--- config.mk ---
export PLATFORM = asap7
export DESIGN_NAME = pipelined_rca_adder
export DESIGN_NICKNAME = d
export VERILOG_FILES = /design/src/rtl/rca_pkg.sv /design/src/rtl/rca_stage.sv /design/src/rtl/pipelined_rca_adder.sv
export SDC_FILE = /design/constraint.sdc
export NUM_CORES = 1
export LEC_CHECK = 0
export ABC_AREA = 0
export ABC_CLOCK_PERIOD_IN_PS = 320
export BUFFER_PORTS_ARGS = -buffer_cell BUFx2_ASAP7_75t_R
export CORE_MARGIN = 1.5
export CORE_UTILIZATION = 30
export CORNER = BC
export DETAILED_ROUTE_END_ITERATION = 12
export PLACE_DENSITY = 0.59
export SLEW_MARGIN = 20
export SYNTH_ARGS = -nofsm -noshare
export SYNTH_HDL_FRONTEND = slang
export SYNTH_SLANG_ARGS = --single-unit
--- constraint.sdc ---
# times in ps, capacitances in fF
create_clock -name clk -period 320 [get_ports clk]
set_input_delay 32 -clock clk [delete_from_list [all_inputs] [get_ports clk]]
set_output_delay 32 -clock clk [all_outputs]
set_load 2 [all_outputs]
--- src/rtl/rca_pkg.sv ---
// rtl/rca_pkg.sv - shared operation codes and parameter check for the pipelined ripple-carry adder
package rca_pkg;

    localparam logic ADD_OP = 1'b0;
    localparam logic SUB_OP = 1'b1;

    function automatic bit widths_ok(input int width, input int stages);
        return (stages >= 1) && (width >= 2) && ((width % stages) == 0);
    endfunction

endpackage

--- src/rtl/rca_stage.sv ---
// rtl/rca_stage.sv - one SEG-bit ripple slice with its pipeline register and valid/ready bit
module rca_stage #(
    parameter int WIDTH = 16,
    parameter int SEG   = 4,
    parameter int IDX   = 0
) (
    input  logic             clk,
    input  logic             rst_n,
    input  logic             in_valid,
    output logic             in_ready,
    input  logic [WIDTH-1:0] a_in,
    input  logic [WIDTH-1:0] b_in,
    input  logic [WIDTH-1:0] s_in,
    input  logic             c_in,
    output logic             out_valid,
    input  logic             out_ready,
    output logic [WIDTH-1:0] a_q,
    output logic [WIDTH-1:0] b_q,
    output logic [WIDTH-1:0] s_q,
    output logic             c_q,
    output logic             ctop_q
);

    localparam int LSB = IDX * SEG;

    logic [WIDTH-1:0] s_next;
    logic             c_next;
    logic             ctop_next;
    logic             c;

    // ctop_next ends up holding the carry into this slice's top bit, which
    // the last stage turns into the signed-overflow flag.
    always_comb begin
        s_next    = s_in;
        c         = c_in;
        ctop_next = c_in;
        for (int i = 0; i < SEG; i++) begin
            ctop_next         = c;
            s_next[LSB + i]   = a_in[LSB + i] ^ b_in[LSB + i] ^ c;
            c                 = (a_in[LSB + i] & b_in[LSB + i]) | (c & (a_in[LSB + i] ^ b_in[LSB + i]));
        end
        c_next = c;
    end

    assign in_ready = !out_valid || out_ready;

    always_ff @(posedge clk or negedge rst_n) begin
        if (!rst_n) begin
            out_valid <= 1'b0;
            a_q       <= '0;
            b_q       <= '0;
            s_q       <= '0;
            c_q       <= 1'b0;
            ctop_q    <= 1'b0;
        end else if (in_ready) begin
            out_valid <= in_valid;
            if (in_valid) begin
                a_q    <= a_in;
                b_q    <= b_in;
                s_q    <= s_next;
                c_q    <= c_next;
                ctop_q <= ctop_next;
            end
        end
    end

endmodule

--- src/rtl/pipelined_rca_adder.sv ---
// rtl/pipelined_rca_adder.sv - pipelined ripple-carry add/subtract unit with valid/ready streams
module pipelined_rca_adder
    import rca_pkg::*;
#(
    parameter int WIDTH  = 16,
    parameter int STAGES = 4
) (
    input  logic             clk,
    input  logic             rst_n,
    input  logic             in_valid,
    output logic             in_ready,
    input  logic [WIDTH-1:0] a,
    input  logic [WIDTH-1:0] b,
    input  logic             cin,
    input  logic             sub,
    output logic             out_valid,
    input  logic             out_ready,
    output logic [WIDTH-1:0] sum,
    output logic             cout,
    output logic             ovf
);

    localparam int SEG = WIDTH / STAGES;

    if (!widths_ok(WIDTH, STAGES)) begin : g_bad_params
        $error("pipelined_rca_adder: WIDTH must be >= 2 and divisible by STAGES");
    end

    logic [WIDTH-1:0] b_eff;
    logic             c0;

    assign b_eff = (sub == SUB_OP) ? ~b : b;
    assign c0    = (sub == SUB_OP) ? ~cin : cin;

    logic [STAGES-1:0][WIDTH-1:0] a_p;
    logic [STAGES-1:0][WIDTH-1:0] b_p;
    logic [STAGES-1:0][WIDTH-1:0] s_p;
    logic [STAGES-1:0]            c_p;
    logic [STAGES-1:0]            ctop_v;
    logic [STAGES-1:0]            v_q;
    logic [STAGES-1:0]            rdy_v;

    for (genvar k = 0; k < STAGES; k++) begin : g_stage
        logic             vin;
        logic [WIDTH-1:0] ain;
        logic [WIDTH-1:0] bin;
        logic [WIDTH-1:0] sin;
        logic             cink;
        logic             rnext;

        if (k == 0) begin : g_first
            assign vin  = in_valid;
            assign ain  = a;
            assign bin  = b_eff;
            assign sin  = '0;
            assign cink = c0;
        end else begin : g_next
            assign vin  = v_q[k-1];
            assign ain  = a_p[k-1];
            assign bin  = b_p[k-1];
            assign sin  = s_p[k-1];
            assign cink = c_p[k-1];
        end

        // Downstream ready is flattened over the valid registers so the
        // ready chain never forms a combinational path through one vector.
        if (k == STAGES - 1) begin : g_last_rdy
            assign rnext = out_ready;
        end else begin : g_mid_rdy
            assign rnext = out_ready || !(&v_q[STAGES-1:k+1]);
        end

        rca_stage #(
            .WIDTH (WIDTH),
            .SEG   (SEG),
            .IDX   (k)
        ) u_stage (
            .clk       (clk),
            .rst_n     (rst_n),
            .in_valid  (vin),
            .in_ready  (rdy_v[k]),
            .a_in      (ain),
            .b_in      (bin),
            .s_in      (sin),
            .c_in      (cink),
            .out_valid (v_q[k]),
            .out_ready (rnext),
            .a_q       (a_p[k]),
            .b_q       (b_p[k]),
            .s_q       (s_p[k]),
            .c_q       (c_p[k]),
            .ctop_q    (ctop_v[k])
        );
    end

    assign in_ready  = rdy_v[0];
    assign out_valid = v_q[STAGES-1];
    assign sum       = s_p[STAGES-1];
    assign cout      = c_p[STAGES-1];
    assign ovf       = ctop_v[STAGES-1] ^ c_p[STAGES-1];

    logic unused_ok;
    assign unused_ok = &{1'b0, a_p[STAGES-1], b_p[STAGES-1], ctop_v, rdy_v};

endmodule
* Word level (Yosys, flattened, before mapping)
Cells that the tools add are included.
** Word-level totals
- Register bits after elaboration :: 145
- Bits of input ports :: 38
- Output and inout bits :: 20
- Logic and storage cells :: 122
** Operators by class
- Muxes and demuxes :: 2
- Bitwise logic cells :: 83
- Reduce and logical (&&, ||, !) cells :: 18
** Operators by type and width (count)
- bitwise XOR 1 bit :: 33
- AND 1 bit :: 32
- 2-to-1 mux 16 bit :: 1
- NOT 16 bit :: 1
- bitwise OR 1 bit :: 16
- AND reduction 2 bit :: 5
- logical NOT 1 bit :: 6
- logical OR 1 bit :: 6
- AND reduction 3 bit :: 1
- 2-to-1 mux 1 bit :: 1
- NOT 1 bit :: 1

* Longest topological paths before layout
Gate-level depths: netlist of run 1.
- Word-level depth :: 11
- Mapped depth :: 11
- Gate-level depth less buffers :: 10

* Modules after synthesis
From an unflattened synthesis of run 1, not the netlist that was laid out.
** Unflattened totals
- Cells, all modules :: 967
- Area total of the unflattened synthesis :: 147.710 um^2
** Modules (own cells, without submodules)
- rca_stage :: times used 4, cells each 235, area each 35.954 um^2, sequential area each 19.333 um^2
- pipelined_rca_adder :: times used 1, cells each 27, area each 3.893 um^2, sequential area each 0.000 um^2

* Worst setup path before layout of run 1
No wires, ideal clock.
- Kind :: in2reg
- Start :: input port sub
- End :: register g_stage[0].u_stage.c_q
- Setup time :: 14.6 ps
- Data arrival time :: 230.5 ps
- Required time :: 305.4 ps
- Setup slack :: 74.9 ps
- Cell stages on the path :: 11
- Buffers on the path :: 2
- Cell sequence :: BUFx3 -> BUFx3 -> XOR2x2 -> FAx1 -> INVx1 -> FAx1 -> INVx1 -> FAx1 -> FAx1 -> AND3x1 -> AO21x2
** Between the ends
- Longest elaborated chain between the ends :: 10
- Elaborated cells on any way between the ends :: 18
- Classes of those cells :: mux (2); bitwise (16)
** RTL lines
- from (decl) :: line pipelined_rca_adder.sv:15 : input logic sub,
- 2-to-1 mux 16 bit :: line pipelined_rca_adder.sv:32 : assign b_eff = (sub == SUB_OP) ? ~b : b;
- bitwise XOR 1 bit :: line rca_stage.sv:40 : c = (a_in[LSB + i] & b_in[LSB + i]) | (c & (a_in[LSB + i] ^ b_in[LSB + i]));
- AND 1 bit :: line rca_stage.sv:40
- bitwise OR 1 bit :: line rca_stage.sv:40
- AND 1 bit :: line rca_stage.sv:40
- bitwise OR 1 bit :: line rca_stage.sv:40
- AND 1 bit :: line rca_stage.sv:40
- bitwise OR 1 bit :: line rca_stage.sv:40
- AND 1 bit :: line rca_stage.sv:40
- bitwise OR 1 bit * :: line rca_stage.sv:40
- via g_stage[0].u_stage.c :: line rca_stage.sv:29 : logic c;
- to (signal assigned) :: line rca_stage.sv:61 : c_q <= c_next;
- to (decl) :: line rca_stage.sv:20 : output logic c_q,
Mark *: on every way through the listed nets, which the timed path passes. The rest lies on a longest branch.
A chain may end at the register's enable or synchronous reset.

* Worst setup path after layout of run 1
- Start :: register g_stage[2].u_stage.out_valid
- End :: output port in_ready
** Between the ends
- Longest elaborated chain between the ends :: 4
** RTL lines
- from (decl) :: line rca_stage.sv:15 : output logic out_valid,
- from (signal assigned) :: line rca_stage.sv:56 : out_valid <= in_valid;
- AND reduction 3 bit :: line pipelined_rca_adder.sv:70 : assign rnext = out_ready || !(&v_q[STAGES-1:k+1]);
- logical NOT 1 bit :: line pipelined_rca_adder.sv:70
- logical OR 1 bit :: line pipelined_rca_adder.sv:70
- logical OR 1 bit :: line rca_stage.sv:45 : assign in_ready = !out_valid || out_ready;
- to (decl) :: line pipelined_rca_adder.sv:11 : output logic in_ready,
Every way passes these cells.

==> results of run 1 <==
-- power by group --
part | switching, mW | total [mW] | internal (mW)
Clock | 0.152 | 0.285 | 0.133
Sequential | 0.115 | 0.755 | 0.640
Combinational | 0.286 | 0.533 | 0.247
Total | 0.552 | 1.57 | 1.02
-- cell families (layout without fill, tap and decap cells) --
family / count (synthesis) / in the layout / synth area share, %
compound gates: 125 / 125 / 19.9
flops: 97 / 97 / 53.1
buf+inv: 89 / 152 / 8.25
simple gates: 74 / 74 / 9.75
xor+xnor: 18 / 18 / 4.17
fa+ha+maj: 16 / 16 / 4.72
other cells: 1 / 97 / 0.0632
-- synthesized netlist by cell type, drive strengths merged --
master,count,area (um2)
INV,60,2.62
NOR2,2,0.233
OAI21,1,0.117
AND3,62,5.42
TIEHI,1,0.0437
FA,16,3.27
NAND2,6,0.642
AO21,18,1.65
DFFASRHQN,97,36.8
OA21,22,2.25
OR4,1,0.102
AND2,1,0.146
AOI21,84,9.80
XOR2,9,1.44
OR3,1,0.0875
OR5,1,0.117
BUF,29,3.09
XNOR2,9,1.44
-- worst max-delay path, stage by stage (launching register included) --
cell and delay (ps):
DFFASRHQNx1 41, BUFx3 28, OR5x1 44, BUFx3 36, BUFx2 28
-- through the flow --
| stage | area, um2 | hold slack [ps] | std cells |
|---|---|---|---|
| floorplan | 73.4 | 15.1 | 516 |
| global placement | 78.5 | 39.2 | 662 |
| detailed placement | 78.5 | 39.4 | 662 |
| CTS | 81.0 | 1.31 | 687 |
| global route | 81.2 | 0.0681 | 689 |
| finish | 81.2 | 1.68 | 689 |
-- metal layers --
layer | track usage, % | share of wire (%) | vias up
M7 | 0 | 0 | -
M3 | 8.14 | 45 | 165
M4 | 2.22 | 8.5 | 24
M2 | 11.8 | 45 | 2396
M1 | - | - | 1546
M5 | 0.995 | 1.5 | 0
M6 | 0 | 0 | 0
-- final cells by class --
class | count | area, um2 | area share (%)
multi-input cells | 233 | 26.7 | 32.9
tie cells | 97 | 4.24 | 5.23
repair buffers | 76 | 5.72 | 7.04
clock buffers | 13 | 1.63 | 2.01
clock inverters | 3 | 0.248 | 0.305
flip-flops and latches | 97 | 36.8 | 45.3
inverters | 60 | 2.62 | 3.23
well taps | 110 | 3.21 | 3.95
-- final timing paths --
kind | startpoint | endpoint | depth (start not counted)
setup / recovery | g_stage[2].u_stage.out_valid$_DFFE_PN0P_ | in_ready | 4
hold / removal | rst_n | g_stage[3].u_stage.s_q[5]$_DFFE_PN0P_ | 1
setup reg to reg | g_stage[1].u_stage.b_q[8]$_DFFE_PN0P_ | g_stage[2].u_stage.s_q[11]$_DFFE_PN0P_ | 10
hold reg to reg | g_stage[0].u_stage.out_valid$_DFFE_PN0P_ | g_stage[1].u_stage.out_valid$_DFFE_PN0P_ | 1
max in group asynchronous | rst_n | g_stage[2].u_stage.s_q[10]$_DFFE_PN0P_ | 2
min in group clk | a[4] | g_stage[0].u_stage.a_q[4]$_DFFE_PN0P_ | 3
-- state kept, by name, indices dropped and copies added, names as in the netlist --
signal and cells:
g_stage.u_stage.s_q 40, g_stage.u_stage.a_q 24, g_stage.u_stage.b_q 24, g_stage.u_stage.c_q 4, g_stage.u_stage.out_valid 4, g_stage.u_stage.ctop_q 1
==> results summary, run 1 <==
Leaving out fill and tap cells, the most frequent cells in the layout are DFFASRHQNx1 (97), TIEHIx1 (97), AOI21x1 (84). The normalized max-slew margin came out at a little over half. Dividing the detail-routed via count by the number of cells gives roughly 6.

The worst setup slack after placement is 83.5 ps. In this run the power density over the cells is slightly below 20,000 nW/um2. The netlist area before placement is slightly below 70 um2. The worst setup path is launched from a register.

The total of hold buffers inserted after clock tree synthesis came out at 9. Relative to the synthesized area, the layout overhead comes to 17.2%. The final setup slack of the worst path came out at 50.1 ps. The proportion of layout cells with a drive suffix above 1 came out at between 20 and 25%. The critical path is of the reg -> out type.

The total half-perimeter wirelength after legalization and detailed placement is 923 um. The count of maximum capacitance violations is 0. The count of nets left with antenna violations once routing finished came out at 0. The data required time of the worst path is 288 ps. The deepest level of the CTS H-tree is 3.

The count of cell types in the netlist came out at 24. The number of antenna diodes in the final layout is 0. The number of vias in the routed layout came out at 4,131. The count of cells resized by post-cts repair is 0. The detailed-routed wire length on M3 is 538 um. The synthesized design contains between 90 and 100 register bits. The transition time at the pin with the least slew margin is between 100 and 150 ps. The post-CTS setup repair buffer count is 0.

The arrival time reported for the critical path endpoint is between 200 and 250 ps. The final setup violation count came out at 0. Power comes to 1.57 mW. The synthesis warning total came out at 1. The filler cell count came out at 1,090.

Synthesis produced 420 cells. After floorplanning, the core was divided into 55 placement rows. The worst hold path belongs to the class in -> async. The nature of the critical path endpoint is an output pin.

The remaining global-route overflow is 0. In this run the standard cell core region covers 225 um2. The TritonCTS sink count came out at 97.

The core occupancy in the finished layout is a little over a third. The maximum buffer depth of the clock tree is 2. Before antenna repair, the detailed router went through 4 iterations.

The first-pass GRT wire length is ~2000 um. The library cell used as clock root buffer is BUFx4. For this run, the total global-route usage over all layers was measured as 4.67%. The horizontal die dimension is between 15 and 20 um. The maximum VDD drop came out at between 4 and 5 mV. The worst clock skew on the final layout is approximately 2.9 ps. Derived from the worst setup path, the maximum achievable clock frequency is 3.71 GHz.

The highest fanout seen on the critical path is 32. The number of nets in the layout is 628. Entering global routing, the biggest net connects 41 pins. TritonCTS built the clock tree. Across all register-to-register paths, the minimum setup slack is 100 ps. Of the synthesized area, sequential elements account for 53.1%. The run finished with clean final reports. The via count of the first global-routing pass is 3,865. Summed over all cells, the static leakage comes to 37.6 nW. The clock slew seen by the registers of the worst setup and hold paths is 20 ps. The insertion delay to the later sink of the worst-skew pair is 49 ps. The number of hold violations in the final report is 0.

The full die area came out at 331 um2. Setup repair after global routing left no endpoint under its margin. Of the available clock period, the critical path in the final layout requires between 80% and 90%. Summed over all layers, the routed wires come to 1190 um. Wire segments on M4 add up to approximately 100 um in the final route.

Buffers placed on the I/O ports in this run total 57. The time the worst path needs with I/O delays and setup came out at between 200 and 300 ps. In the final routing, the length of wire on M2 measures ~540 um.

The detailed router's first-iteration violation count is between 100 and 150. The number of I/O pins is 58. The overall die height is 18.2 um. The initial standard-cell utilization of the core is between 30% and 40%. The number of buffers inserted during clock tree synthesis is 9.

The per-cell routed wire length came out at 1.73 um. The remaining routing DRC violations is 0. The number of pins with negative max-slew slack in the final report came out at 0. Routability-driven placement finished with a final weighted congestion of 0.530. Summed over all failing endpoints, the final setup total negative slack is 0 ps. The average instance area after synthesis is about 0.16 um2.
(Power assumes the default switching activity.)
==> run 2: changes to the inputs <==
- ABC_CLOCK_PERIOD_IN_PS: 320 -> 250
- clock period: 320 -> 250 ps (I/O delays scaled with it)
==> results summary, run 2 (synthesized netlist as in run 1, its figures left out) <==
The via count of the first global-routing pass was between 4,000 and 5,000. The proportion of layout cells with a drive suffix above 1 came out at between 20% and 30%. The hold slack is approximately 1.4 ps.

Summed over all layers, the routed wires come to 1210 um. After routing, the total negative slack on setup checks comes to 0 ps. The static leakage power came out at 38.5 nW. The number of hold violations in the final report was 0. The cell-internal power came out at 1.32 mW. The number of cells in the finished layout apart from fillers came out at slightly above 700.

The total half-perimeter wirelength after legalization and detailed placement is 932 um. The startpoint class of the critical path is a register. The placement-stage cell area is 78.8 um2.

VDD sags by at most 7.17 mV. The remaining routing DRC violations came out at 0. The number of nets in the layout came out at 644. The origin of the critical flop-to-flop path is g_stage[2].u_stage.b_q[12]$_DFFE_PN0P_. The residual antenna-violating net count after detailed routing came out at 0. In this run the worst path has a maximum fanout of 31.

The register with the most flip-flops in the layout has 40 of them. The combinational share of power came out at 34.2%. The sequential cells in the finished layout cover a total of 36.8 um2.

The register with the most flip-flops in the final layout is g_stage.u_stage.s_q. The top cell types in the final layout, fill and taps aside, are DFFASRHQNx1 (97), TIEHIx1 (97), AOI21x1 (84). The worst clock skew on the final layout came out at 3.43 ps. The ratio of final minimum period to clock period came out at 95.1%. Traced cell by cell, the critical path runs through OR5x1 > BUFx4f > BUFx2. The insertion delay to the later sink of the worst-skew pair is 49 ps. The power per cell area is roughly 25,000 nW/um2. The all-layer global routing usage came out at 4.73%. The highest clock rate came out at ~4.2 GHz. Sequential cells account for 47.7% of the total power.

After detailed routing, the number of vias per cell comes to 5.87. The placeable core area is ~230 um2. STA classifies the critical path endpoint as an output pin.

The final weighted congestion in routability-driven placement came out at about 0.53. Across the run, the number of max-cap violations was 0. The biggest cell delay along the critical path is between 40 and 50 ps.

In this run the tightest slew margin relative to its limit is 65.2%. The horizontal die dimension came out at 18.2 um. For the pin with the worst max-slew slack, the measured transition is roughly 110 ps.

The switching part of the total is 34.6%. The number of optimization iterations in the first detailed-route pass is 3. The final setup violation count came out at 0. The overall die height came out at 18.2 um. The data required time of the worst path is 225 ps. Fill cells in the final layout number 1,095.

The clock slew seen by the registers of the worst setup and hold paths came out at approximately 20 ps. The TritonCTS clock tree is built. The number of diodes added for antenna fixing came out at 0. The critical path in this run is classified as reg -> out.

The maximum number of pins on one net before global-route repair is 42. Subtracting the final worst setup slack from the clock period gives around 240 ps. The total overflow left after global routing is 0. The area used by multi-input combinational logic is 26.7 um2.

The clock network power share came out at 18.1%. The library cell used as clock root buffer is BUFx4. The arrival time reported for the critical path endpoint came out at around 210 ps.

The worst hold path belongs to the class in -> async. The number of I/O pins is 58. Setup repair after global routing left no endpoint under its margin. The run finished with clean final reports. The number of placed cells counting well taps came out at approximately 670. The deepest level of the CTS H-tree came out at 3. The power spent charging and discharging nets is 0.702 mW. The per-cell routed wire length is 1.72 um. The number of pins with negative max-slew slack in the final report came out at 0. The detailed router's first-iteration violation count came out at 87. For this configuration, the core starts out at a cell density of 30.7%.

In this run the worst setup path begins at g_stage[0].u_stage.out_valid$_DFFE_PN0P_. The slowest library cell on the worst path is DFFASRHQNx1. The die covers 331 um2. The number of buffers inserted during clock tree synthesis is 9. The maximum buffer depth of the clock tree is 2. In the final layout, the registers with the most flip-flops are g_stage.u_stage.s_q (40), g_stage.u_stage.a_q (24), g_stage.u_stage.b_q (24). The TritonCTS sink count came out at 97. The number of vias in the routed layout came out at 4,134. The first-pass GRT wire length is around 2000 um.

The final design instance area without fill came out at about 82 um2. The port buffer count is 57. The standard-cell row count came out at 55.

Relative to the synthesized area, the layout overhead comes to 19.0%.
-- run 2: cell types whose count changed in the layout (fill, tap and decap cells not counted) --
cell	change
INVx5	-1
BUFx8	+1
BUFx3	+3
BUFx4f	+1
INVx3	-1
BUFx2	+12
-- run 2: worst paths after layout --
kind	cells after the start	endpoint	slack, ps
worst min register to register	1	g_stage[2].u_stage.out_valid$_DFFE_PN0P_	39
worst min-delay path	2	g_stage[2].u_stage.s_q[5]$_DFFE_PN0P_	1
worst max register to register	9	g_stage[3].u_stage.s_q[15]$_DFFE_PN0P_	30
max in group asynchronous	3	g_stage[3].u_stage.s_q[6]$_DFFE_PN0P_	172
min in group clk	3	g_stage[0].u_stage.b_q[4]$_DFFE_PN0P_	6
worst max-delay path	3	in_ready	12
-- run 2: power groups by stage --
stage | sequential, mW | clock [mW] | combinational, mW
finish | 0.967 | 0.367 | 0.693
global route | 0.980 | 0.388 | 0.735
CTS | 0.969 | 0.372 | 0.701
detailed placement | 0.987 | 0 | 0.692
global placement | 0.982 | 0 | 0.685
floorplan | 0.962 | 0 | 0.579
-- run 2: final cells by class --
class | instances | share of cell area (%)
clock buffer | 14 | 2.19
clock inverter | 1 | 0.0885
inverter | 60 | 3.18
multi-input combinational | 233 | 32.4
sequential | 97 | 44.6
tap | 110 | 3.89
tie | 97 | 5.15
timing repair buffer | 92 | 8.46
-- run 2: timing repair --
action	in CTS	in global routing
gates resized for setup	0	2
endpoints found under the hold margin	42	0
setup buffers	0	0
setup endpoints to repair	0	1
hold buffers	23	0
-- run 2: per-layer routing --
layer | global-route usage, % | wire [um] | vias to the layer above
M2 | 11.7 | 543 | 2369
M3 | 8.39 | 544 | 166
M7 | 0 | 0 | -
M5 | 1.30 | 32 | 0
M1 | - | - | 1577
M4 | 1.94 | 89 | 22
M6 | 0 | 0 | 0
-- run 2: critical path, delay by kind of cell (launching register included) --
family	cells	cell delay, ps
buffers and inverters	2	59
flip-flops	1	50
AND/OR/NAND/NOR	1	48
-- run 2: per-stage QoR --
| stage | setup WS, ps | utilization [%] | power [mW] |
|---|---|---|---|
| CTS | 5.18 | 36.6 | 2.04 |
| finish | 12.3 | 36.6 | 2.03 |
| global route | 1.19 | 36.6 | 2.10 |
| global placement | 34.9 | 35.0 | 1.67 |
| floorplan | 11.9 | - | 1.54 |
| detailed placement | 31.4 | 35.0 | 1.68 |
